$ cat config.mk
export PLATFORM = ihp-sg13g2
export DESIGN_NAME = multi_clock_divider
export DESIGN_NICKNAME = d
export VERILOG_FILES = /design/src/rtl/clkdiv_pkg.sv /design/src/rtl/clkdiv_channel.sv /design/src/rtl/multi_clock_divider.sv
export SDC_FILE = /design/constraint.sdc
export NUM_CORES = 1
export LEC_CHECK = 0
export BUFFER_PORTS_ARGS = -buffer_cell sg13g2_buf_2
export CAP_MARGIN = 30
export CORE_ASPECT_RATIO = 0.5
export CORE_MARGIN = 25
export CORE_UTILIZATION = 30
export DETAILED_ROUTE_END_ITERATION = 8
export SYNTH_ARGS = -nofsm -noshare
export SYNTH_HDL_FRONTEND = slang
export SYNTH_SLANG_ARGS = --single-unit
$ cat constraint.sdc
create_clock -name clk -period 3.35 [get_ports clk]
set_input_delay 0.5025 -clock clk [delete_from_list [all_inputs] [get_ports clk]]
set_output_delay 0.5025 -clock clk [all_outputs]
set_load 0.01 [all_outputs]
$ cat src/rtl/clkdiv_pkg.sv
// Shared types for the multi-channel clock divider: divisor width and per-channel state.
package clkdiv_pkg;

    localparam int CNT_W_DEF = 20;

    typedef logic [CNT_W_DEF-1:0] div_t;

    typedef struct packed {
        div_t active;
        div_t shadow;
        div_t cnt;
        logic pending;
    } chan_state_t;

endpackage

$ cat src/rtl/clkdiv_channel.sv
// One divider channel: period counter, shadow divisor and boundary-aligned apply.
// Outputs are registered from the next-state counter so they line up with cnt.
module clkdiv_channel
    import clkdiv_pkg::*;
(
    input  logic clk,
    input  logic rst,
    input  logic load_en,
    input  div_t load_div,
    input  logic sync,
    output logic clk_out,
    output logic tick,
    output logic pending
);

    chan_state_t r_st;
    chan_state_t w_st_nxt;
    logic        r_clk_out;
    logic        r_tick;
    logic        w_last;
    logic        w_apply;
    logic        w_clk_nxt;
    logic        w_tick_nxt;
    div_t        w_half;

    always_comb begin
        w_st_nxt = r_st;
        w_last   = (r_st.active != '0) && (r_st.cnt == r_st.active - div_t'(1));
        w_apply  = r_st.pending && ((r_st.active == '0) || w_last || sync);
        if (w_apply) begin
            w_st_nxt.active  = r_st.shadow;
            w_st_nxt.cnt     = '0;
            w_st_nxt.pending = 1'b0;
        end else begin
            // load_en only arrives when nothing is pending, so it never races an apply
            if (load_en) begin
                w_st_nxt.shadow  = load_div;
                w_st_nxt.pending = 1'b1;
            end
            if ((r_st.active == '0) || sync || w_last) begin
                w_st_nxt.cnt = '0;
            end else begin
                w_st_nxt.cnt = r_st.cnt + div_t'(1);
            end
        end
    end

    always_comb begin
        w_half     = w_st_nxt.active >> 1;
        w_clk_nxt  = (w_half != '0) && (w_st_nxt.cnt < w_half);
        w_tick_nxt = (w_st_nxt.active != '0) &&
                     (w_st_nxt.cnt == w_st_nxt.active - div_t'(1));
    end

    always_ff @(posedge clk or negedge rst) begin
        if (!rst) begin
            r_st      <= '0;
            r_clk_out <= 1'b0;
            r_tick    <= 1'b0;
        end else begin
            r_st      <= w_st_nxt;
            r_clk_out <= w_clk_nxt;
            r_tick    <= w_tick_nxt;
        end
    end

    assign clk_out = r_clk_out;
    assign tick    = r_tick;
    assign pending = r_st.pending;

endmodule

$ cat src/rtl/multi_clock_divider.sv
// N_CH independent programmable clock dividers sharing one write port and one sync input.
// A write to a channel with an unapplied divisor stalls; out-of-range channels are accepted and dropped.
module multi_clock_divider
    import clkdiv_pkg::*;
#(
    parameter  int N_CH  = 4,
    parameter  int CNT_W = CNT_W_DEF,
    localparam int CH_W  = (N_CH > 1) ? $clog2(N_CH) : 1
) (
    input  logic             clk,
    input  logic             rst,
    input  logic             wr_valid,
    output logic             wr_ready,
    input  logic [CH_W-1:0]  wr_ch,
    input  logic [CNT_W-1:0] wr_div,
    input  logic             sync,
    output logic [N_CH-1:0]  clk_out,
    output logic [N_CH-1:0]  tick,
    output logic [N_CH-1:0]  pending
);

    // Channel state is built on the package divisor type, so the widths must agree.
    if (CNT_W != CNT_W_DEF) begin : g_bad_width
        $error("multi_clock_divider: CNT_W must equal clkdiv_pkg::CNT_W_DEF");
    end

    logic [N_CH-1:0] w_sel;
    logic [N_CH-1:0] w_load;

    always_comb begin
        w_sel = '0;
        for (int i = 0; i < N_CH; i++) begin
            w_sel[i] = (wr_ch == CH_W'(i));
        end
    end

    assign wr_ready = ~|(w_sel & pending);
    assign w_load   = w_sel & {N_CH{wr_valid & wr_ready}};

    for (genvar g = 0; g < N_CH; g++) begin : g_ch
        clkdiv_channel u_ch (
            .clk      (clk),
            .rst      (rst),
            .load_en  (w_load[g]),
            .load_div (wr_div),
            .sync     (sync),
            .clk_out  (clk_out[g]),
            .tick     (tick[g]),
            .pending  (pending[g])
        );
    end

endmodule
# == Word-level counts from Yosys, hierarchy flattened ==
# Cells that the tools add are included.
# word_totals
regBits,252
input_bits,26
out_inout_bits,13
# op_classes
n_addsub,12
n_lt_le_gt_ge,4
n_eq_ne,11
n_mux,16
n_bitwise,7
n_reduce_logical,59
# op_table
cell,n
$reduce_bool 20->1,12
$eq 20x20->1,8
$mux 20,8
$sub 20x1->20 const B,8
$mux 21,4
$add 20x1->20 const B,4
$logic_not 20->1,4
$lt 20x19->1,4
$logic_and 1x1->1,16
$logic_or 1x1->1,16
$and 4x4->4,2
$reduce_and 2->1,4
$reduce_bool 2->1,4
$eq 2x2->1 const B,2
$mux 1,4
$not 1->1,4
$reduce_or 4->1,1
$eq 2x1->1 const B,1
$logic_not 2->1,1
$and 1x1->1,1
$logic_not 1->1,1

# == Depth between registers and ports, before layout ==
# Gate-level depths: netlist of the first run.
# logic_depth
ltp_word,10
depth_mapped,21
mapped_depth_nobuf,15

# == By module ==
# A second synthesis of the first run with hierarchy kept.
# unflattened
cells_unflattened,2593
area_unflattened_um2,38172.1
# modules_own_cells
module,n_inst,cells_per_inst,area_per_inst_um2,seq_area_each_um2
clkdiv_channel,4,646,9517.6,3086.3
multi_clock_divider,1,9,101.6,0.0

# == Worst setup path before layout of the first run ==
# OpenSTA, ideal clock, no wires.
# synth_path
path_type,register -> register
start,register g_ch[1].u_ch.r_st[41] (netlist name)
end,register g_ch[1].u_ch.r_tick
setup_time_ns,0.134
arrival_time_ns,2.531
t_required_ns,3.216
slack_ns,0.685
stages_incl_launch_ff,21
n_path_buf,7
period_less_slack_ns,2.665
path_cell_list,dfrbpq_1 buf_8 or3_1 buf_8 or4_1 buf_4 nor4_2 xnor2_1 nand4_1 buf_2 o21ai_1 buf_4 and2_2 buf_8 mux2_2 buf_8 xor2_1 mux2_1 mux2_1 nand4_1 nor4_2
# synth_via
elab_chain_len,10
word_cells_on_any_way,17
# synth_rtl
element,line_no,rtl
"start, declared",clkdiv_channel.sv:16,chan_state_t r_st;
"start signal, assigned",clkdiv_channel.sv:61,r_st <= w_st_nxt;
$sub 20x1->20,clkdiv_channel.sv:28,w_last = (r_st.active != '0) && (r_st.cnt == r_st.active - div_t'(1));
$eq 20x20->1,clkdiv_channel.sv:28,
$logic_and 1x1->1,clkdiv_channel.sv:28,
$logic_or 1x1->1 * (2 in series),clkdiv_channel.sv:29,w_apply = r_st.pending && ((r_st.active == '0) || w_last || sync);
$logic_and 1x1->1 *,clkdiv_channel.sv:29,
$mux 20 *,clkdiv_channel.sv:30,if (w_apply) begin
named net g_ch[1].u_ch.w_half[6],clkdiv_channel.sv:24,div_t w_half;
$sub 20x1->20,clkdiv_channel.sv:52,(w_st_nxt.cnt == w_st_nxt.active - div_t'(1));
$eq 20x20->1,clkdiv_channel.sv:52,
$logic_and 1x1->1 *,clkdiv_channel.sv:51,w_tick_nxt = (w_st_nxt.active != '0) &&
named net g_ch[1].u_ch.w_tick_nxt,clkdiv_channel.sv:23,logic w_tick_nxt;
"end signal, assigned",clkdiv_channel.sv:63,r_tick <= w_tick_nxt;
"end, declared",clkdiv_channel.sv:19,logic r_tick;
# Mark *: on every way through the listed nets, which the timed path passes. The rest lies on a longest branch.
# A chain may end at the register's enable or synchronous reset.

# == Worst setup path in the final report of the first run ==
# layout_path
start,register g_ch[0].u_ch.r_st[48] (netlist name)
end,register g_ch[0].u_ch.r_clk_out
# layout_via
elab_chain_len,9
word_cells_on_any_way,16
# layout_rtl
element,line_no,rtl
"start, declared",clkdiv_channel.sv:16,
"start signal, assigned",clkdiv_channel.sv:61,
$sub 20x1->20,clkdiv_channel.sv:28,
$eq 20x20->1,clkdiv_channel.sv:28,
$logic_and 1x1->1,clkdiv_channel.sv:28,
$logic_or 1x1->1 * (2 in series),clkdiv_channel.sv:29,
$logic_and 1x1->1 *,clkdiv_channel.sv:29,
$mux 20 *,clkdiv_channel.sv:30,
named net g_ch[0].u_ch.w_half[10],clkdiv_channel.sv:24,
$lt 20x19->1 / $reduce_bool 20->1 (equally long branches),clkdiv_channel.sv:50,w_clk_nxt = (w_half != '0) && (w_st_nxt.cnt < w_half);
$logic_and 1x1->1 *,clkdiv_channel.sv:50,
named net g_ch[0].u_ch.w_clk_nxt,clkdiv_channel.sv:22,logic w_clk_nxt;
"end signal, assigned",clkdiv_channel.sv:62,r_clk_out <= w_clk_nxt;
"end, declared",clkdiv_channel.sv:18,logic r_clk_out;
# Marks and branches as above.

==> run_results.csv, run 1 <==
group,metric,value,unit
grt,antenna_found_initial,0,
power_and_ir_drop,p_leak,5140,nW
floorplanning,rows,63,
timing,slew_viol_final,0,
power_and_ir_drop,switchingPower,3.255,mW
place,dp_hpwl,56.00,mm
cells_and_area,layout-drive-gt1-share,5.316,%
floorplanning,die_h,290.6,um
worst_hold_path,min_path_type,"flop to flop",
setup_path,critical_path_required,3.49,ns
grt,grt_pass1_vias,15830,
setup_path,slowest_delay,0.29,ns
setup_path,path_cells,"nor4_1, and3_2, buf_1, xnor2_1, nand3_1, a21o_1, or4_1, nand2_2, buf_2, buf_1, mux2_1, a22oi_1, nand3_1, a221oi_1, a21oi_1, a21o_1",
setup_path,crit_slowest_cell,"or4_1",
grt,gr-total-overflow,0,
power_and_ir_drop,pwr-share-seq,48.2,%
drt,wl_metal3,32.66,mm
clock_network,clk_transition_reported_paths,0.02,ns
drt,drc,0,
floorplanning,fp.coreArea,0.1144,mm2
drt,vias,16040,
grt,grt_max_degree,9,
power_and_ir_drop,comb_power_share,28.0,%
drt,wl_metal2,35.44,mm
place,finalWeightedCongestion,0.4790,
run,cap_violations,0,
power_and_ir_drop,internal_power,8.152,mW
drt,postRouteAntennaNets,0,
worst_hold_path,hold_end,"g_ch[2].u_ch.r_st[54]",
setup_path,path_buf_inv,3,
clock_network,postCtsHoldBufs,0,
setup_path,crit_type,"flop to flop",
grt,grt_pass1_wl,108.7,mm
setup_path,worstPathArrival,3.28,ns
setup_path,critPathLaunchType,"flop",
synth,syn-cell-area,0.03474,mm2
power_and_ir_drop,power.clock.fraction,23.8,%
timing,slew_headroom,76.07,%
timing,setup_viol,0,
timing,drv_fanout,0,
drt,drt_pre_antenna_iters,5,
synth,synth_cells,2353,
clock_network,cts_tree,"done",
synth,syn_avg_cell_area,14.76,um2
clock_network,cts_buffers,41,
timing,fmax,318.0,MHz
cells_and_area,nNetsFinal,2303,
clock_network,htreeDepth,3,
drt,wl_metal4,2.468,mm
synth,synthDistinctLibCells,39,
floorplanning,die-area,0.1544,mm2
setup_path,rr_worst_depth,16,
timing,min_period,3.144,ns
floorplanning,chipWidth,531.3,um
worst_hold_path,hp-start,"g_ch[2].u_ch.r_st[54]",
cells_and_area,multi_input_area,0.01862,mm2
setup_path,crit_fanout,7,
outcome,outcome,"complete, no violations",
power_and_ir_drop,ir_worst_vdd,0.004330,V
clock_network,clock-sinks,252,
clock_network,insertion_delay,0.26,ns
synth,synth_seq_cells,252,
worst_hold_path,min_path_cells,2,
clock_network,cts_max_path_buffers,3,
setup_path,endpoint_kind,"flop",
cells_and_area,area_delta_synth_final,1.112,%
setup_path,r2r_start,"g_ch[0].u_ch.r_st[48]",
timing,tns,0,ns
timing,hold_slack,0.2984,ns
drt,routed_wl,70.62,mm
synth,mappedNetlistNets,2379,
power_and_ir_drop,powerDensity,324.9,mW/mm2
place,io_buffers,38,
clock_network,root_buffer,"buf_16",
setup_path,r2r_setup_slack,0.21,ns
drt,wl_per_cell,31.03,um
synth,synth_ff_type,"dfrbpq_1",
grt,grt_usage,5.769,%
synth,yosysWarnings,1,
power_and_ir_drop,netSwitchingFraction,28.52,%
timing,hold_violations,0,
power_and_ir_drop,power,11.41,mW
cells_and_area,seq_area,0.01235,mm2
drt,dr.first_iter.drc_count,1119,
timing,period_share,93.86,%
synth,synth_seq_area_share,35.54,%
floorplanning,ioPinCount,39,
setup_path,cpLargestDelayFamily,"simple AND/OR/NAND/NOR gates",
cells_and_area,diodes,0,
cells_and_area,layout_commonest_cell,"dfrbpq_1",
timing,rsz0062_at_grt,"no",
drt,vias_per_cell,7.048,
floorplanning,tapCellCount,0,
floorplanning,initial_core_util,30.36,%
cells_and_area,final_cell_mix,"dfrbpq_1 (252), mux2_1 (197), nor2_1 (171)",
setup_path,r2r_end,"g_ch[0].u_ch.clk_out",
cells_and_area,fillers,7462,
timing,fin_skew,0.007454,ns
timing,worst_pin_slew,0.6000,ns
worst max path at each step:
stage                     cells past startpoint                   end  slack (ns)             startpoint
after floorplan                              20     g_ch[1].u_ch.tick        0.68  g_ch[1].u_ch.r_st[41]
after global placement                       16     g_ch[3].u_ch.tick        0.18  g_ch[3].u_ch.r_st[41]
after detailed placement                     16     g_ch[3].u_ch.tick        0.13  g_ch[3].u_ch.r_st[41]
after CTS                                    16     g_ch[3].u_ch.tick        0.10  g_ch[3].u_ch.r_st[41]
after global routing                         14     g_ch[1].u_ch.tick        0.03  g_ch[1].u_ch.r_st[42]
final                                        16  g_ch[0].u_ch.clk_out        0.21  g_ch[0].u_ch.r_st[48]
Yosys cell counts (2+ instances only):
master,n,share of area [%]
nor2b_1,46,1.2
nor3_2,4,0.19
a22oi_1,48,1.5
inv_1,124,1.9
nor3_1,102,2.7
and4_1,12,0.50
and2_1,55,1.4
a21oi_2,3,0.13
nor2_1,172,3.6
a21o_1,26,0.95
dfrbpq_1,252,36
nand3b_1,22,0.80
or3_1,23,0.84
nor4_1,50,1.6
or2_1,57,1.5
a21oi_1,74,1.9
nand3_1,80,2.1
and3_1,15,0.55
buf_4,53,2.2
nand2_2,2,0.063
nand2_1,132,2.8
a221oi_1,42,1.8
nor4_2,12,0.75
or4_1,27,1.1
mux2_1,197,10
buf_1,194,4.1
buf_8,15,1.0
nand2b_1,67,1.7
xnor2_1,118,4.9
buf_2,62,1.6
o21ai_1,127,3.3
nand4_1,43,1.3
xor2_1,91,3.8
final cells by class:
cell class,count,share of cell area (%)
Timing Repair Buffer,205,4.571
Sequential cell,252,35.14
Clock buffer,41,5.294
Multi-Input combinational cell,1652,53.02
Clock inverter,1,0.03099
Inverter,125,1.942
what timing repair did:
item,4_1_cts,5_1_grt
setup buffers,0,10
endpoints found under the setup margin,0,5
resized for setup,0,2
power groups by stage:
stage | clock [mW] | combinational (mW) | sequential, mW
6_report | 2.72 | 3.20 | 5.50
5_1_grt | 2.85 | 3.49 | 5.57
4_1_cts | 2.73 | 3.14 | 5.49
3_5_place_dp | 0 | 3.12 | 5.51
3_3_place_gp | 0 | 3.08 | 5.50
2_1_floorplan | 0 | 3.05 | 5.08
flip-flops by register name, summed over array words and instances, names as in the netlist:
| name | flops |
|---|---|
| g_ch.u_ch.pending | 4 |
| g_ch.u_ch.tick | 4 |
| g_ch.u_ch.r_st | 240 |
| g_ch.u_ch.clk_out | 4 |
routing by layer:
layer	vias to the layer above	global-route usage, %	part of all wire [%]
Metal5	-	0	0.075
Metal4	9	0.09415	3.5
Metal3	448	9.639	46
Metal2	7617	13.72	50
Metal1	7968	-	-
logic make-up (layout without fill, tap and decap cells):
group	count (synthesis)	after routing	synth area share, %
buffers and inverters	449	372	10.87
AND/OR/NAND/NOR	924	924	24.83
flip-flops	252	252	35.54
AO/OA/AOI/OAI	320	320	9.579
XOR/XNOR	209	209	8.733
multiplexers	199	199	10.46
worst min-delay path, cell delays in order, from the launching register on:
cell and delay (ns):
dfrbpq_1 0.18, nand2_1 0.04, o21ai_1 0.04
stage by stage:
step / setup WS (ns) / std cells / area, um2 / utilization, %
floorplan: 0.6847 / 2353 / 34740 / -
global placement: 0.1782 / 2224 / 33170 / 28.99
detailed placement: 0.1334 / 2224 / 33170 / 28.99
CTS: 0.1034 / 2266 / 35040 / 30.62
global route: 0.02601 / 2276 / 35130 / 30.70
finish: 0.2056 / 2276 / 35130 / 30.70
(Power assumes the default switching activity.)
==> run 2: changes to the inputs <==
Settings changed: PLACE_DENSITY set to 0.51.
==> run_results.csv, run 2 (same netlist as run 1, synthesis figures left out) <==
group,metric,value,unit
clock_network,insertion_delay,0.27,ns
timing,slew_headroom,69.08,%
timing,rsz0062_at_grt,"yes",
run,cap_violations,0,
grt,grt_pass1_vias,15990,
drt,wl_per_cell,33.48,um
cells_and_area,final_cell_area,0.03509,mm2
timing,hold_violations,0,
setup_path,critPathLaunchType,"flop",
place,io_buffers,38,
place,dp_hpwl,60.12,mm
floorplanning,initial_core_util,30.36,%
floorplanning,ioPinCount,39,
power_and_ir_drop,powerDensity,326.7,mW/mm2
floorplanning,die-area,0.1544,mm2
floorplanning,fp.coreArea,0.1144,mm2
timing,min_period,3.172,ns
clock_network,cts_max_path_buffers,3,
cells_and_area,layout_commonest_cell,"dfrbpq_1",
cells_and_area,area_delta_synth_final,1.008,%
grt,grt_pass1_wl,115.2,mm
timing,fmax,315.3,MHz
timing,worst_pin_slew,0.7753,ns
drt,routed.top_layer,"Metal5",
setup_path,crit_type,"flop to flop",
clock_network,cts_buffers,41,
drt,drt_pre_antenna_iters,5,
drt,routed_wl,76.03,mm
timing,period_share,94.68,%
cells_and_area,top_register,"g_ch.u_ch.r_st",
setup_path,endpoint_kind,"flop",
clock_network,root_buffer,"buf_16",
place,place_area,0.03317,mm2
timing,drv_fanout,0,
floorplanning,chipWidth,531.3,um
cells_and_area,diodes,0,
timing,setup_viol,0,
clock_network,clock-sinks,252,
drt,wl_metal4,1.967,mm
power_and_ir_drop,power,11.46,mW
floorplanning,rows,63,
setup_path,crit_fanout,8,
place,finalWeightedCongestion,0.4688,
timing,tns,0,ns
grt,grt_usage,6.290,%
grt,gr-total-overflow,0,
cells_and_area,nNetsFinal,2298,
drt,wl_metal3,34.11,mm
setup_path,worstPathArrival,3.32,ns
drt,vias_per_cell,6.942,
place,place_ws,0.05582,ns
outcome,outcome,"complete, no violations",
timing,timing.final.ws_setup,0.1784,ns
timing,slew_viol_final,0,
grt,antenna_found_initial,0,
floorplanning,tapCellCount,0,
clock_network,clk_transition_reported_paths,0.03,ns
floorplanning,die_h,290.6,um
worst_hold_path,min_path_type,"flop to flop",
drt,wl_metal2,39.95,mm
clock_network,cts_tree,"done",
setup_path,critical_path_required,3.50,ns
drt,postRouteAntennaNets,0,
power_and_ir_drop,ir_worst_vdd,0.009894,V
drt,dr.first_iter.drc_count,1046,
cells_and_area,largest_register_ffs,240,
timing,fin_skew,0.007387,ns
power_and_ir_drop,p_leak,5122,nW
drt,vias,15770,
cells_and_area,fillers,7545,
clock_network,htreeDepth,3,
cells_and_area,layout-drive-gt1-share,5.680,%
cells_and_area,final_cell_mix,"dfrbpq_1 (252), mux2_1 (197), nor2_1 (171)",
grt,grt_max_degree,9,
drt,drc,0,
## run 2: cell types whose count changed in the layout (fill, tap and decap cells not counted)
cell,change
buf_8,-1
buf_1,-12
buf_2,+8
and2_1,-1
and2_2,+1
## run 2: layout make-up
cell class	instances	area [um2]	area share, %
inverters	125	682.2	1.944
multi-input cells	1652	18620	53.08
flip-flops and latches	252	12350	35.18
clock buffers	41	1860	5.300
repair buffers	200	1568	4.467
clock inverters	1	10.89	0.03102
## run 2: final timing paths
| kind | start | endpoint | slack, ns | depth (start not counted) |
|---|---|---|---|---|
| setup / recovery | g_ch[0].u_ch.r_st[42] | g_ch[0].u_ch.clk_out | 0.18 | 16 |
| hold / removal | g_ch[3].u_ch.r_st[22] | g_ch[3].u_ch.r_st[42] | 0.31 | 2 |
| setup reg to reg | g_ch[0].u_ch.r_st[42] | g_ch[0].u_ch.clk_out | 0.18 | 16 |
| hold reg to reg | g_ch[3].u_ch.r_st[22] | g_ch[3].u_ch.r_st[42] | 0.31 | 2 |
| max in group asynchronous | rst | g_ch[2].u_ch.r_st[35] | 1.91 | 5 |
| min in group asynchronous | rst | g_ch[1].u_ch.clk_out | 0.53 | 1 |
## run 2: report_power, final
group / total (mW) / switching [mW] / internal, mW
sequential: 5.53 / 0.603 / 4.92
clock: 2.76 / 0.967 / 1.79
combinational: 3.18 / 1.74 / 1.44
## run 2: repair_timing
action                                 in CTS  in global routing
setup buffers                               0                  4
hold buffers                                0                  0
endpoints found under the hold margin       0                  0
resized for setup                           0                  7
setup endpoints to repair                   0                  5
## run 2: metal layers
| layer | GRT usage [%] | vias to the layer above |
|---|---|---|
| Metal1 | - | 7978 |
| Metal3 | 10.29 | 321 |
| Metal2 | 15.30 | 7463 |
| Metal5 | 0 | - |
| Metal4 | 0.02959 | 4 |
## run 2: worst max-delay path, stage by stage (launching register included)
cell      delay (ns)
dfrbpq_1        0.24
nor4_2          0.20
buf_2           0.16
xnor2_1         0.10
nand3_1         0.10
a21oi_1         0.19
nand4_1         0.31
or4_1           0.29
nand2_2         0.12
buf_2           0.19
buf_1           0.20
mux2_1          0.24
a22oi_1         0.12
nand2_1         0.08
nor4_1          0.21
a21oi_1         0.15
a21o_1          0.14
## run 2: metrics by stage
| stage | instances | hold slack [ns] | util (%) |
|---|---|---|---|
| after floorplan | 2353 | 0.2706 | - |
| after global placement | 2225 | 0.2876 | 28.99 |
| after detailed placement | 2225 | 0.2958 | 28.99 |
| after CTS | 2267 | 0.3049 | 30.62 |
| after global routing | 2271 | 0.3250 | 30.67 |
| final | 2271 | 0.3056 | 30.67 |
==> run 3: changes to the inputs <==
Clock period 3.35 ns to 3.6 ns, I/O delays scaled along.
==> run_results.csv, run 3 (same netlist as run 1, synthesis figures left out) <==
group,metric,value,unit
outcome,outcome,"complete, no violations",
floorplanning,tapCellCount,0,
setup_path,endpoint_kind,"flop",
drt,drc,0,
floorplanning,die_h,290.6,um
power_and_ir_drop,ir_worst_vdd,0.005051,V
place,finalWeightedCongestion,0.4744,
power_and_ir_drop,power.clock.fraction,24.0,%
setup_path,r2r_start,"g_ch[3].u_ch.r_st[41]",
timing,fin_skew,0.009366,ns
drt,vias,15530,
clock_network,root_buffer,"buf_16",
timing,hold_violations,0,
drt,vias_per_cell,6.895,
clock_network,postCtsHoldBufs,0,
floorplanning,die-area,0.1544,mm2
cells_and_area,largest_register_ffs,240,
power_and_ir_drop,switchingPower,3.030,mW
setup_path,crit_type,"flop to flop",
worst_hold_path,hp-start,"g_ch[3].u_ch.r_st[30]",
power_and_ir_drop,powerDensity,303.4,mW/mm2
grt,antenna_found_initial,0,
cells_and_area,nNetsFinal,2280,
timing,drv_fanout,0,
place,place_ws,0.2938,ns
timing,period_share,92.73,%
floorplanning,ioPinCount,39,
place,io_buffers,38,
timing,rsz0062_at_grt,"no",
floorplanning,rows,63,
setup_path,worstPathArrival,3.48,ns
power_and_ir_drop,pwr-share-seq,48.4,%
timing,worst_pin_slew,0.7591,ns
floorplanning,chipWidth,531.3,um
drt,drt_pre_antenna_iters,5,
setup_path,rr_worst_depth,15,
cells_and_area,area_delta_synth_final,0.5641,%
clock_network,cts_max_path_buffers,3,
timing,tns,0,ns
worst_hold_path,min_path_cells,2,
clock_network,clock-sinks,252,
drt,postRouteAntennaNets,0,
cells_and_area,layout_commonest_cell,"dfrbpq_1",
cells_and_area,final_cell_mix,"dfrbpq_1 (252), mux2_1 (197), nor2_1 (172)",
timing,slew_viol_final,0,
grt,grt_pass1_vias,15920,
setup_path,critical_path_required,3.75,ns
power_and_ir_drop,comb_power_share,27.7,%
clock_network,clk_transition_reported_paths,0.02,ns
cells_and_area,top_register,"g_ch.u_ch.r_st",
drt,dr.first_iter.drc_count,928,
worst_hold_path,min_path_type,"flop to flop",
place,dp_hpwl,58.91,mm
power_and_ir_drop,netSwitchingFraction,28.58,%
clock_network,htreeDepth,3,
clock_network,cts_buffers,41,
timing,timing.final.ws_setup,0.2618,ns
run,cap_violations,0,
setup_path,crit_fanout,8,
cells_and_area,diodes,0,
grt,grt_pass1_wl,113.5,mm
timing,slew_headroom,69.72,%
clock_network,cts_tree,"done",
clock_network,insertion_delay,0.27,ns
cells_and_area,layout-drive-gt1-share,4.927,%
place,dpl.cell_count,2211,
setup_path,startpoint,"g_ch[3].u_ch.r_st[41]",
timing,min_period,3.338,ns
power_and_ir_drop,internal_power,7.565,mW
clock_network,ctsResizeCount,0,
grt,grt_usage,6.187,%
grt,grt_max_degree,9,
power_and_ir_drop,p_leak,5129,nW
timing,fmax,299.6,MHz
drt,wl_per_cell,33.15,um
clock_network,postCtsSetupBuffers,0,
floorplanning,initial_core_util,30.36,%
setup_path,critPathLaunchType,"flop",
cells_and_area,fillers,7547,
drt,routed_wl,74.68,mm
cells_and_area,final_cells,2253,
timing,setup_viol,0,
grt,gr-total-overflow,0,
floorplanning,fp.coreArea,0.1144,mm2
==> run 3: metrics by stage <==
step,cell area (um2),power [mW],util (%),hold WS (ns)
global route,34940,11.13,30.53,0.3184
detailed placement,33060,8.052,28.89,0.2866
finish,34940,10.60,30.53,0.2917
CTS,34930,10.61,30.53,0.2934
floorplan,34740,7.557,-,0.2706
global placement,33060,8.046,28.89,0.2832
==> run 3: path summary, 6_finish.rpt <==
| check | endpoint | slack (ns) |
|---|---|---|
| worst max-delay path | g_ch[3].u_ch.tick | 0.26 |
| worst min-delay path | g_ch[3].u_ch.r_st[50] | 0.29 |
| worst max register to register | g_ch[3].u_ch.tick | 0.26 |
| worst min register to register | g_ch[3].u_ch.r_st[50] | 0.29 |
| max in group asynchronous | g_ch[3].u_ch.r_st[18] | 2.06 |
| min in group asynchronous | g_ch[1].u_ch.r_st[50] | 0.58 |
==> run 3: critical path, stage by stage, from the launching register on <==
cell and delay (ns):
dfrbpq_1 0.25, nor4_2 0.29, nand4_1 0.42, or3_1 0.23, a221oi_1 0.15, nand4_1 0.16, o21ai_1 0.15, and2_1 0.19
buf_1 0.16, buf_1 0.20, buf_1 0.14, a221oi_1 0.12, mux2_1 0.18, nand4_1 0.23, nor4_1 0.19, and4_1 0.16
==> run 3: cell type report <==
type | instances | area [um2] | area share (%)
multi-input combinational | 1652 | 18630 | 53.32
sequential | 252 | 12350 | 35.34
clock buffer | 41 | 1860 | 5.323
timing repair buffer | 182 | 1412 | 4.040
inverter | 125 | 682.2 | 1.953
clock inverter | 1 | 10.89 | 0.03116
==> run 3: power by group through the flow <==
stage	Combinational, mW	Clock, mW	Sequential, mW
finish	2.93	2.54	5.13
global route	3.24	2.68	5.21
CTS	2.91	2.57	5.13
detailed placement	2.90	0	5.16
global placement	2.89	0	5.15
floorplan	2.83	0	4.72
==> run 3: layer usage <==
layer   vias up  wire length, um  global-route usage (%)
Metal1     7923                -                       -
Metal2     7279            38850                   14.81
Metal3      321            33630                   10.23
Metal4       11             2166                  0.1372
Metal5        -               43                       0
